### src/rtl/llc_mem_bridge_pkg.sv
// Shared constants, types and state encoding for the LLC memory bridge.
// Line address plus byte offset is truncated to the memory port address width.
package llc_mem_bridge_pkg;

  localparam int unsigned WordsPerLine = 4;
  localparam int unsigned BitsPerWord  = 64;
  localparam int unsigned LineAddrBits = 28;
  localparam int unsigned AddrBits     = 32;
  localparam int unsigned HprotBits    = 2;
  localparam int unsigned LineBits     = WordsPerLine * BitsPerWord;
  localparam int unsigned OffsetBits   = $clog2(WordsPerLine * BitsPerWord / 8);
  localparam int unsigned CntBits      = $clog2(WordsPerLine);

  typedef logic [BitsPerWord-1:0]  word_t;
  typedef logic [LineBits-1:0]     line_t;
  typedef word_t [WordsPerLine-1:0] line_words_t;
  typedef logic [LineAddrBits-1:0] line_addr_t;
  typedef logic [AddrBits-1:0]     addr_t;
  typedef logic [HprotBits-1:0]    hprot_t;
  typedef logic [CntBits-1:0]      beat_cnt_t;

  localparam beat_cnt_t LastBeat = beat_cnt_t'(WordsPerLine - 1);

  typedef enum logic [2:0] {
    StIdle,
    StCmd,
    StWdata,
    StRdata,
    StRsp
  } bridge_state_e;

  function automatic addr_t line_base(input line_addr_t line_addr);
    logic [LineAddrBits+OffsetBits-1:0] full;
    full = {line_addr, {OffsetBits{1'b0}}};
    return addr_t'(full);
  endfunction

endpackage

### src/rtl/llc_mem_line_buf.sv
// Line register: whole-line load for writebacks, per-word store for read gather,
// and a word-select mux for serialising writeback beats.
module llc_mem_line_buf
  import llc_mem_bridge_pkg::*;
(
  input  logic      clk_i,
  input  logic      rst_i,
  input  logic      load_i,
  input  line_t     line_i,
  input  logic      we_i,
  input  beat_cnt_t idx_i,
  input  word_t     word_i,
  output line_t     line_o,
  output word_t     word_o
);

  line_words_t words_q, words_d;

  always_comb begin
    words_d = words_q;
    if (load_i) begin
      words_d = line_words_t'(line_i);
    end else if (we_i) begin
      words_d[idx_i] = word_i;
    end
  end

  always_ff @(posedge clk_i or posedge rst_i) begin
    if (rst_i) begin
      words_q <= '0;
    end else begin
      words_q <= words_d;
    end
  end

  assign line_o = line_t'(words_q);
  assign word_o = words_q[idx_i];

endmodule

### src/rtl/llc_mem_bridge.sv
// Bridges line-granular LLC memory requests onto a word-beat burst memory port.
// All outputs come from registers or state decode; none depend on inputs combinationally.
module llc_mem_bridge
  import llc_mem_bridge_pkg::*;
(
  input  logic       clk,
  input  logic       rst,
  input  logic       llc_mem_req_valid,
  output logic       llc_mem_req_ready,
  input  logic       llc_mem_req_hwrite,
  input  line_addr_t llc_mem_req_addr,
  input  hprot_t     llc_mem_req_hprot,
  input  line_t      llc_mem_req_line,
  output logic       llc_mem_rsp_valid,
  input  logic       llc_mem_rsp_ready,
  output line_t      llc_mem_rsp_line,
  output logic       mem_cmd_valid,
  input  logic       mem_cmd_ready,
  output logic       mem_cmd_write,
  output addr_t      mem_cmd_addr,
  output hprot_t     mem_cmd_hprot,
  output logic       mem_wdata_valid,
  input  logic       mem_wdata_ready,
  output word_t      mem_wdata,
  output logic       mem_wdata_last,
  input  logic       mem_rdata_valid,
  output logic       mem_rdata_ready,
  input  word_t      mem_rdata,
  input  logic       mem_rdata_last,
  output logic       err
);

  bridge_state_e state_q, state_d;
  beat_cnt_t     cnt_q, cnt_d;
  logic          req_ready_q, req_ready_d;
  logic          hwrite_q, hwrite_d;
  line_addr_t    addr_q, addr_d;
  hprot_t        hprot_q, hprot_d;
  logic          err_q, err_d;
  logic          buf_load, buf_we;

  always_comb begin
    state_d  = state_q;
    cnt_d    = cnt_q;
    hwrite_d = hwrite_q;
    addr_d   = addr_q;
    hprot_d  = hprot_q;
    err_d    = err_q;
    buf_load = 1'b0;
    buf_we   = 1'b0;
    case (state_q)
      StIdle: begin
        // ready is registered so the first cycle out of reset does not accept
        if (llc_mem_req_valid && req_ready_q) begin
          hwrite_d = llc_mem_req_hwrite;
          addr_d   = llc_mem_req_addr;
          hprot_d  = llc_mem_req_hprot;
          buf_load = llc_mem_req_hwrite;
          state_d  = StCmd;
        end
      end
      StCmd: begin
        if (mem_cmd_ready) begin
          cnt_d   = '0;
          state_d = hwrite_q ? StWdata : StRdata;
        end
      end
      StWdata: begin
        if (mem_wdata_ready) begin
          cnt_d = cnt_q + 1'b1;
          if (cnt_q == LastBeat) begin
            state_d = StIdle;
          end
        end
      end
      StRdata: begin
        if (mem_rdata_valid) begin
          buf_we = 1'b1;
          cnt_d  = cnt_q + 1'b1;
          // beat count, not the memory's last flag, decides completion
          if (mem_rdata_last != (cnt_q == LastBeat)) begin
            err_d = 1'b1;
          end
          if (cnt_q == LastBeat) begin
            state_d = StRsp;
          end
        end
      end
      StRsp: begin
        if (llc_mem_rsp_ready) begin
          state_d = StIdle;
        end
      end
      default: state_d = StIdle;
    endcase
    req_ready_d = (state_d == StIdle);
  end

  always_ff @(posedge clk or posedge rst) begin
    if (rst) begin
      state_q     <= StIdle;
      cnt_q       <= '0;
      req_ready_q <= 1'b0;
      hwrite_q    <= 1'b0;
      addr_q      <= '0;
      hprot_q     <= '0;
      err_q       <= 1'b0;
    end else begin
      state_q     <= state_d;
      cnt_q       <= cnt_d;
      req_ready_q <= req_ready_d;
      hwrite_q    <= hwrite_d;
      addr_q      <= addr_d;
      hprot_q     <= hprot_d;
      err_q       <= err_d;
    end
  end

  llc_mem_line_buf u_line_buf (
    .clk_i  (clk),
    .rst_i  (rst),
    .load_i (buf_load),
    .line_i (llc_mem_req_line),
    .we_i   (buf_we),
    .idx_i  (cnt_q),
    .word_i (mem_rdata),
    .line_o (llc_mem_rsp_line),
    .word_o (mem_wdata)
  );

  assign llc_mem_req_ready = req_ready_q;
  assign llc_mem_rsp_valid = (state_q == StRsp);
  assign mem_cmd_valid     = (state_q == StCmd);
  assign mem_cmd_write     = hwrite_q;
  assign mem_cmd_addr      = line_base(addr_q);
  assign mem_cmd_hprot     = hprot_q;
  assign mem_wdata_valid   = (state_q == StWdata);
  assign mem_wdata_last    = (state_q == StWdata) && (cnt_q == LastBeat);
  assign mem_rdata_ready   = (state_q == StRdata);
  assign err               = err_q;

endmodule

### config.mk
export PLATFORM = asap7
export DESIGN_NAME = llc_mem_bridge
export DESIGN_NICKNAME = d
export VERILOG_FILES = /design/src/rtl/llc_mem_bridge_pkg.sv /design/src/rtl/llc_mem_line_buf.sv /design/src/rtl/llc_mem_bridge.sv
export SDC_FILE = /design/constraint.sdc
export NUM_CORES = 1
export LEC_CHECK = 0
export BUFFER_PORTS_ARGS = -buffer_cell BUFx2_ASAP7_75t_R
export CELL_PAD_IN_SITES_DETAIL_PLACEMENT = 0
export CELL_PAD_IN_SITES_GLOBAL_PLACEMENT = 1
export CORE_MARGIN = 1.2
export CORE_UTILIZATION = 35
export CORNER = TC
export DETAILED_ROUTE_END_ITERATION = 16
export GPL_TIMING_DRIVEN = 1
export PLACE_DENSITY_LB_ADDON = 0.1
export SLEW_MARGIN = 40
export SYNTH_ARGS = -nofsm -noshare
export SYNTH_HDL_FRONTEND = slang
export SYNTH_SLANG_ARGS = --single-unit
### constraint.sdc
# times in ps, capacitances in fF
create_clock -name clk -period 1070 [get_ports clk]
set_clock_uncertainty 10 [all_clocks]
set_input_delay 214 -clock clk [delete_from_list [all_inputs] [get_ports clk]]
set_output_delay 214 -clock clk [all_outputs]
set_load 1 [all_outputs]
==> results.tsv, run 1 <==
stage	metric	value	unit
synth	synthTopCellsByArea	DFFASRHQNx1, INVx1, OA22x2	
route	dr_wl_m3	4.67	mm
synth	ys_seq_area_share	42.6	%
floorplanning	die_w	29.7	um
placement	gp_congestion	0.570	
placement	dp_cells	3109	
grt	track_usage	13.6	%
final_layout	final_util	46.2	%
route	first_pass_iters	4	
route	route.detailed.wl_per_inst	3.33	um
synth	ys_warn_count	1	
critical_path	rr_worst_depth	7	
synth	synth.distinct_cells	30	
synth	syn_inst	1994	
critical_path	critPathMaxFanout	69	
floorplanning	start_util	35.5	%
power	power.density	6460	nW/um2
timing	whs	52.2	ps
clocking	cts_hold_buf	0	
route	vias	24600	
route	drt_wl_total	10.5	mm
clocking	clockBufferDepth	3	
timing	finalSetupViolCount	0	
timing	period_needed	741	ps
grt	grt_pass1_wl	14.7	mm
floorplanning	core-area	735	um2
run_status	outcome	finished clean	
timing	min_period_over_period	69.2	%
grt	overflow	0	
power	peakVddDrop	0.00201	V
grt	grt_pass1_vias	21600	
placement	port_buffers	714	
critical_path	path_cells	BUFx6f -> INVx2 -> BUFx3 -> OA211x2 -> AO21x1 -> BUFx2	
timing	hold_viol	0	
critical_path	critical_path.max_stage_delay	90	ps
clocking	cts_htree_levels	1	
synth	synth-seq-cells	293	
final_layout	num-nets-final	3256	
timing	rsz0062_at_grt	false	
synth	netlist_area	261	um2
timing	tightest_slew	193	ps
floorplanning	design.die.area	881	um2
timing	drv_slew	0	
critical_path	crit_buf_inv	4	
clocking	path_clk_slew	18	ps
critical_path	cp.required	846	ps
floorplanning	std_cell_rows	100	
timing	finalSetupTns	0	ps
synth	synth_top_area_share	42.6	%
route	m2_length	3.61	mm
synth	synth_top_area_cell	DFFASRHQNx1	
final_layout	drive_above_1_share	41.3	%
clocking	cts_setup_buffers	0	
placement	postPlaceCellArea	326	um2
clocking	cts_sinks	293	
floorplanning	ios	721	
critical_path	crit_type	flip-flop to output pin	
worst_hold_path	worst_hold_path.num_cells	1	
route	drc	0	
critical_path	crit_path_start_kind	flip-flop	
critical_path	cp.arrival	517	ps
clocking	clk_latency	91	ps
route	ant_nets	0	
critical_path	cp_slowest_cell	INVx2	
final_layout	instances_no_fill	3157	
clocking	numCtsBuffers	19	
worst_hold_path	worstHoldPathType	flip-flop to flip-flop	
synth	syn_area_per_cell	0.131	um2
timing	fmax	1350	MHz
final_layout	syn_to_final_growth	30.3	%
critical_path	cp-end-kind	output pin	
final_layout	fin_area	339	um2
route	wl_m4	1.44	mm
flow_run	maxCapViolCount	0	
timing	relSlewSlack	39.8	%
grt	grt_max_degree	123	
floorplanning	dieHeight	29.7	um
route	viasPerCell	7.78	
clocking	cts_root_buffer	BUFx8	
clocking	cts_tree	built	
final_layout	antenna_cells	0	
critical_path	crit_family	buffers and inverters	
route	drtIter0Drc	600	
clocking	cts_resized	0	
critical_path	critical_path_depth	6	
placement	hpwl	7.34	mm
power	leakage	0.259	uW
==> worst paths after layout <==
kind                                            start                endpoint  slack, ps
worst max-delay path                         cnt_q[1]           mem_wdata[11]        329
worst min-delay path            u_line_buf.line_o[85]   u_line_buf.line_o[85]         52
worst max register to register               cnt_q[1]  u_line_buf.line_o[152]        485
worst min register to register  u_line_buf.line_o[85]   u_line_buf.line_o[85]         52
max in group asynchronous                         rst  u_line_buf.line_o[146]        708
min in group asynchronous                         rst              addr_q[11]        117
==> per-layer routing <==
metal | track usage [%] | share of wire, % | up-vias
M6 | 0 | 0 | 0
M7 | 0 | 0 | -
M1 | - | - | 8330
M4 | 6.64 | 14 | 513
M3 | 25.6 | 44 | 2180
M2 | 29.4 | 34 | 13500
M5 | 5.87 | 7.6 | 10
==> kinds of logic after synthesis <==
| logic type | count (synthesis) | share of synthesized area [%] |
|---|---|---|
| buffers and inverters | 594 | 12.5 |
| other | 2 | 0.0336 |
| DFF | 293 | 42.6 |
| xor gates and xnor gates | 1 | 0.0616 |
| and+or+nand+nor | 366 | 12.6 |
| AOI/OAI and AO/OA | 738 | 32.1 |
==> sequential cells by signal (all words and copies together), names as in the netlist <==
register	cells
cnt_q	2
state_q	3
addr_q	27
err	1
u_line_buf.line_o	256
llc_mem_req_ready	1
mem_cmd_hprot	2
mem_cmd_write	1
==> area by class of cell <==
type                    count  area (um2)
fillers                  4064         395
multi-input cells        1105         117
flip-flops and latches    293         111
repair buffers            778        66.1
inverters                 402        17.7
tie cells                 298        13.0
well taps                 251        7.32
clock buffers              27        7.07
clock inverters             3       0.292
==> where the power goes <==
group	internal, uW	switching [uW]
sequential	568	122
combinational	643	597
clock	139	123
total	1350	841
==> cell usage in the layout (no fill, tap or decap), types with 7 or more instances in the layout <==
cell type | Yosys | final
BUFx3 | 30 | 17
INVx1 | 399 | 396
NAND2x1 | 98 | 98
OR3x1 | 99 | 99
BUFx10 | 0 | 7
NOR2x1 | 148 | 148
TIEHIx1 | 1 | 293
BUFx6f | 8 | 11
OA22x2 | 119 | 119
OA21x2 | 98 | 98
AOI21x1 | 67 | 67
DFFASRHQNx1 | 293 | 293
AO21x1 | 194 | 193
BUFx2 | 154 | 714
BUFx16f | 0 | 31
OA211x2 | 113 | 113
AO32x1 | 106 | 106
OA33x2 | 40 | 40
BUFx24 | 0 | 7
AND2x2 | 7 | 7
==> synth_stat cells (all sizes together) <==
cell / n
AOI21: 67
OR4: 1
DFFASRHQN: 293
BUF: 192
TIELO: 1
AO21: 194
INV: 402
TIEHI: 1
AND4: 5
AND3: 2
AO32: 106
AND2: 8
OA21: 98
AND5: 3
XOR2: 1
NAND2: 99
OA211: 113
OR5: 1
AO221: 1
OR3: 99
OA33: 40
OA22: 119
NOR2: 148
==> per-stage QoR <==
stage          power [uW]  setup WS [ps]
2_1_floorplan        1510           35.0
3_3_place_gp         1890            431
3_5_place_dp         1920            428
4_1_cts              2180            327
5_1_grt              2280            308
6_report             2190            329
(Power assumes the default switching activity.)
==> run 2: changes to the inputs <==
clock period = 635 ps   (was 1070 ps; I/O delays follow)
==> run 2 against run 1 <==
Sequential share of layout area rose by 0.30 points. Critical path depth decreased by 1. Utilization shrank 0.42 points. Critical endpoint is now mem_wdata[35].
==> results.tsv, run 2 (synthesized netlist as in run 1, its figures left out) <==
stage	metric	value	unit	change
run_status	outcome	finished clean		
timing	finalSetupTns	0	ps	unchanged
final_layout	largest_reg_flops	256		unchanged
route	drtIter0Drc	661		+10%
clocking	clockBufferDepth	3		unchanged
power	peakVddDrop	0.00391	V	+95%
clocking	numCtsBuffers	19		unchanged
worst_hold_path	worstHoldPathType	input pin to asynchronous set/reset pin		
route	m2_length	3.70	mm	+2.3%
final_layout	final_util	45.8	%	-0.42 points
timing	hold_viol	0		unchanged
clocking	cts_hold_buf	0		unchanged
grt	track_usage	13.6	%	about the same
clocking	cts_tree	built		
floorplanning	start_util	35.5	%	unchanged
power	power_frac_seq	31.9	%	+0.4 points
power	comb_power_share	55.9	%	-0.7 points
critical_path	cp-end-kind	output pin		
critical_path	cp.required	498	ps	-348 ps
clocking	clk_latency	88	ps	-3 ps
route	wl_m4	1.45	mm	+0.70%
critical_path	crit_path_start_kind	flip-flop		
route	viasPerCell	7.76		-0.32%
floorplanning	design.die.area	881	um2	unchanged
clocking	cts_htree_levels	1		unchanged
route	vias	24500		-0.42%
timing	min_period_over_period	86.2	%	
floorplanning	core-area	735	um2	unchanged
final_layout	final_common_cell	BUFx2		
clocking	cts_resized	0		unchanged
placement	gp_congestion	0.594		+4.2%
timing	relSlewSlack	44.0	%	+4.2 points
grt	grt_max_degree	123		unchanged
final_layout	final_cell_mix	BUFx2, INVx1, DFFASRHQNx1, TIEHIx1, AO21x1		
grt	overflow	0		unchanged
timing	period_needed	547	ps	
power	leakage	0.251	uW	-3.3%
power	power.density	10900	nW/um2	+69%
floorplanning	die_w	29.7	um	unchanged
final_layout	num-nets-final	3250		-0.18%
timing	fmax	1830	MHz	
timing	tightest_slew	179	ps	-13.4 ps
route	first_pass_iters	4		unchanged
power	finalPower	3670	uW	+67%
route	ant_nets	0		unchanged
critical_path	rr_worst_depth	6		-1
clocking	path_clk_slew	16	ps	-2 ps
power	swShare	38.6	%	+0.17 points
route	dr_wl_m3	4.71	mm	+0.71%
route	drc	0		unchanged
grt	grt_pass1_vias	21300		-1.3%
timing	drv_slew	0		unchanged
route	drt_wl_total	10.6	mm	+0.29%
final_layout	drive_above_1_share	41.2	%	-0.061 points
timing	fin_ws	87.5	ps	-242 ps
floorplanning	std_cell_rows	100		unchanged
timing	rsz0062_at_grt	false		
grt	grt_pass1_wl	14.7	mm	-0.20%
clocking	cts_sinks	293		unchanged
placement	dpl_worst_slack	159	ps	-269 ps
floorplanning	ios	721		unchanged
floorplanning	dieHeight	29.7	um	unchanged
power	switching_power	1420	uW	+68%
critical_path	cp.arrival	410	ps	-106 ps
critical_path	crit_type	flip-flop to output pin		
clocking	cts_root_buffer	BUFx8		
timing	finalSetupViolCount	0		unchanged
flow_run	maxCapViolCount	0		unchanged
power	p_clk_share	12.2	%	+0.2 points
route	route.detailed.wl_per_inst	3.35	um	+0.39%
final_layout	antenna_cells	0		unchanged
power	p_int	2250	uW	+67%
clocking	cts_setup_buffers	0		unchanged
placement	hpwl	7.39	mm	+0.67%
final_layout	syn_to_final_growth	29.1	%	
critical_path	critPathMaxFanout	32		-54%
placement	port_buffers	714		unchanged
[run 2: cell count changes in the layout (fill, tap and decap cells not counted), sizes merged]
cell,before,now
BUF,805,802
[run 2: power by group through the flow]
stage | sequential (uW) | clock [uW] | combinational, uW
after floorplan | 1150 | 0 | 1380
after global routing | 1190 | 466 | 2150
after detailed placement | 1180 | 0 | 2030
final | 1170 | 446 | 2050
after global placement | 1180 | 0 | 2010
after CTS | 1170 | 451 | 2030
[run 2: stage by stage]
stage | std cells | instance area [um2] | hold WS (ps)
4_1_cts | 3140 | 331 | 41.5
3_5_place_dp | 3107 | 324 | 53.1
6_report | 3154 | 336 | 37.3
2_1_floorplan | 2290 | 273 | 50.5
3_3_place_gp | 3101 | 323 | 52.3
5_1_grt | 3154 | 336 | 31.1
[run 2: path summary, 6_finish.rpt]
check                                    endpoint  slack [ps]             startpoint
max in group asynchronous   u_line_buf.line_o[49]         373                    rst
hold / removal                         addr_q[10]          37                    rst
min in group clk           u_line_buf.line_o[186]          45  llc_mem_req_line[186]
hold reg to reg             u_line_buf.line_o[99]          52  u_line_buf.line_o[99]
setup reg to reg           u_line_buf.line_o[189]         181             state_q[0]
setup / recovery                    mem_wdata[35]          88               cnt_q[1]
[run 2: final cells by class]
class,instances,area (um2)
Multi-Input combinational cell,1105,117
Inverter,402,17.8
Sequential cell,293,111
Timing Repair Buffer,772,62.8
Clock inverter,3,0.248
Tap cell,251,7.32
Tie cell,298,13.0
Clock buffer,30,7.26
Fill cell,4091,399
[run 2: critical path, cell delays in order (launching register included)]
cell,delay (ps)
DFFASRHQNx1,122
INVx2,20
BUFx3,50
OA211x2,64
AO21x1,27
BUFx2,23
[run 2: layer usage]
metal	GRT usage, %	vias up	part of all wire [%]
M2	29.2	13600	35
M5	5.04	12	6.6
M3	25.9	2071	45
M1	-	8321	-
M7	0	-	0.019
M6	0	4	0
M4	7.17	506	14
==> run 3: changes to the inputs <==
SYNTH_HIERARCHICAL = 1   (was not set)
SYNTH_MINIMUM_KEEP_SIZE = 0   (was not set)
==> run 3 against run 2 <==
Flip-flop and latch count did not move. Routed wire length is 0.82% lower. Clock-buffer cell count fell by 5. Critical path depth up 2. Worst setup slack worse by 47 ps. Design area increased by 6.7%. Synthesized cell count increased by 7.0%. Worst hold slack improved by 5.0 ps. Critical endpoint is now mem_wdata[42]. Largest power group unchanged.
==> results.tsv, run 3 <==
stage	metric	value	unit	change
route	first_pass_iters	4		unchanged
synth	syn_inst	2133		+7.0%
route	drtIter0Drc	624		-5.6%
power	p_int	2220	uW	-1.5%
clocking	cts_root_buffer	BUFx8		
timing	finalSetupTns	0	ps	unchanged
power	p_clk_share	12.0	%	-0.2 points
final_layout	fillers	4371		+6.8%
final_layout	antenna_cells	0		unchanged
route	viasPerCell	7.63		-1.7%
route	route.detailed.wl_per_inst	3.19	um	-4.7%
critical_path	cp.required	498	ps	about the same
final_layout	final_cell_mix	BUFx2, INVx1, DFFASRHQNx1, TIEHIx1, NAND2x1		
critical_path	crit_family	buffers and inverters		
route	m2_length	3.83	mm	+3.5%
clocking	cts_tree	built		
critical_path	critical_path.max_stage_delay	81	ps	-41 ps
clocking	clk_latency	91	ps	+3 ps
grt	grt_max_degree	106		-14%
power	switching_power	1400	uW	-0.79%
clocking	numCtsBuffers	19		unchanged
synth	synth_top_area_share	38.9	%	-3.8 points
final_layout	final_util	44.4	%	-1.4 points
floorplanning	dieHeight	31.0	um	+4.4%
floorplanning	start_util	35.4	%	-0.095 points
synth	ys_warn_count	33		+32
synth	synthFlopType	DFFASRHQNx1		
final_layout	drive_above_1_share	39.0	%	-2.2 points
critical_path	r2r_end	u_line_buf/line_o[68]		
power	power.density	10100	nW/um2	-7.5%
critical_path	cp-end-kind	output pin		
power	power_frac_seq	31.0	%	-0.9 points
final_layout	largest_reg_flops	256		unchanged
clocking	cts_htree_levels	1		unchanged
synth	synthTopCellsByArea	DFFASRHQNx1, AOI221x1, OA211x2		
route	ant_nets	0		unchanged
grt	grt_pass1_vias	22700		+6.7%
route	wl_m4	1.25	mm	-14%
timing	drv_slew	0		unchanged
final_layout	syn_to_final_growth	25.6	%	
placement	port_buffers	714		unchanged
route	drt_wl_total	10.5	mm	-0.82%
synth	synth_top_area_cell	DFFASRHQNx1		
clocking	cts_hold_buf	0		unchanged
critical_path	r2r_start	state_q[2]		
timing	hold_viol	0		unchanged
critical_path	crit_buf_inv	4		+1
floorplanning	die_w	31.0	um	+4.4%
clocking	clockBufferDepth	3		unchanged
synth	ys_seq_area_share	38.9	%	-3.8 points
timing	tightest_slew	205	ps	+26.0 ps
placement	hpwl	7.58	mm	+2.5%
synth	yosysMostFrequentCell	INVx1		
synth	netlist_area	286	um2	+9.7%
route	vias	25000		+2.2%
clocking	cts_setup_buffers	0		unchanged
timing	fmax	1680	MHz	-8.0%
critical_path	crit_path_start_kind	flip-flop		
synth	synthArstFlopShare	100	%	unchanged
timing	finalSetupViolCount	0		unchanged
power	leakage	0.251	uW	+0.21%
floorplanning	design.die.area	959	um2	+8.9%
worst_hold_path	worstHoldPathType	input pin to asynchronous set/reset pin		
floorplanning	ios	721		unchanged
placement	gp_congestion	0.571		-3.9%
synth	synth-seq-cells	293		unchanged
power	comb_power_share	56.9	%	+1.0 points
run_status	outcome	finished clean		
critical_path	ff2ff_setup_slack	98	ps	-83 ps
critical_path	rr_worst_depth	8		+2
route	dr_wl_m3	4.63	mm	-1.7%
synth	synth.distinct_cells	28		-6.7%
floorplanning	core-area	808	um2	+10%
placement	dp_cells	3240		+4.3%
clocking	cts_sinks	293		unchanged
critical_path	critPathMaxFanout	75		+130%
clocking	cts_resized	0		unchanged
timing	min_period_over_period	93.7	%	+7.5 points
critical_path	cp.arrival	458	ps	+47 ps
power	peakVddDrop	0.00300	V	-23%
grt	track_usage	12.5	%	-1.1 points
timing	relSlewSlack	35.9	%	-8.1 points
critical_path	path_cells	INVx4 -> BUFx10 -> BUFx24 -> NAND2x1 -> OA211x2 -> AO21x1 -> BUFx2		
route	drc	0		unchanged
power	swShare	38.7	%	+0.17 points
critical_path	cp_slowest_cell	DFFASRHQNx1		
final_layout	final_common_cell	BUFx2		
floorplanning	std_cell_rows	105		+5.0%
synth	netlist_top_cells_count	INVx1, DFFASRHQNx1, NAND2x1, OA211x2, BUFx2		
clocking	path_clk_slew	18	ps	+2 ps
timing	rsz0062_at_grt	false		
critical_path	crit_type	flip-flop to output pin		
grt	grt_pass1_wl	14.8	mm	+1.0%
synth	syn_area_per_cell	0.134	um2	+2.6%
final_layout	instances_no_fill	3281		+4.0%
final_layout	num-nets-final	3365		+3.5%
grt	overflow	0		unchanged
flow_run	maxCapViolCount	0		unchanged
timing	period_needed	595	ps	+47.5 ps
## run 3: cell count changes after synthesis, sizes merged, moves of 32 or more
cell	previous run	this run
AOI21	67	0
OA22	119	0
AO21	194	131
AND2	8	68
OR3	99	67
AO32	106	0
OA33	40	1
AOI221	0	128
OA211	113	193
OA221	0	64
NAND2	99	231
AND4	5	64
OR5	1	64
OA21	98	30
## run 3: worst max path at each step
stage	startpoint	end	slack (ps)	cells after the start
CTS	cnt_q[1]	mem_wdata[37]	72	6
detailed placement	llc_mem_req_valid	u_line_buf/line_o[93]	119	8
global route	cnt_q[1]	mem_wdata[41]	25	7
floorplan	rst	u_line_buf/line_o[0]	153	1
finish	cnt_q[1]	mem_wdata[42]	40	7
global placement	llc_mem_req_valid	u_line_buf/line_o[93]	120	8
## run 3: power by group through the flow
| stage | Clock, uW | Combinational (uW) | Sequential [uW] |
|---|---|---|---|
| floorplan | 0 | 1430 | 1110 |
| global placement | 0 | 2010 | 1140 |
| detailed placement | 0 | 2040 | 1140 |
| CTS | 444 | 2050 | 1130 |
| global route | 460 | 2170 | 1140 |
| finish | 437 | 2060 | 1130 |
## run 3: kinds of logic after synthesis
group	count (synthesis)	share of synthesized area [%]
DFF	293	38.9
xor gates and xnor gates	1	0.0561
AOI/OAI and AO/OA	549	27.5
other	3	0.0459
buffers and inverters	651	13.1
and+or+nand+nor	636	20.5
## run 3: layout make-up
| class | instances | area [um2] | area share [%] |
|---|---|---|---|
| Multi-Input combinational cell | 1186 | 137 | 38.2 |
| Sequential cell | 293 | 111 | 31.0 |
| Timing Repair Buffer | 776 | 63.4 | 17.7 |
| Inverter | 432 | 19.2 | 5.36 |
| Tie cell | 298 | 13.0 | 3.63 |
| Tap cell | 263 | 7.67 | 2.14 |
| Clock buffer | 25 | 6.53 | 1.82 |
| Clock inverter | 8 | 0.744 | 0.207 |
## run 3: stage by stage
stage          hold WS [ps]  setup WS (ps)  area (um2)  total power [uW]
2_1_floorplan          58.4            153         299              2530
6_report               42.3           40.0         359              3630
5_1_grt                37.7           25.3         359              3770
3_5_place_dp           59.2            119         349              3180
3_3_place_gp           57.9            120         345              3150
4_1_cts                36.8           72.2         356              3620
## run 3: worst reg2reg max path, stage by stage (launching register included)
cell and delay, ps:
DFFASRHQNx1 87, NAND2x1 17, OR3x1 35, NOR2x1 62
INVx8 42, BUFx24 53, BUFx6f 81, OA211x2 108
AOI221x1 15
## run 3: per-layer routing
metal	vias up	GRT usage [%]
M7	-	0
M6	0	0
M5	4	5.29
M4	472	5.85
M3	1873	23.3
M2	13900	27.5
M1	8731	-
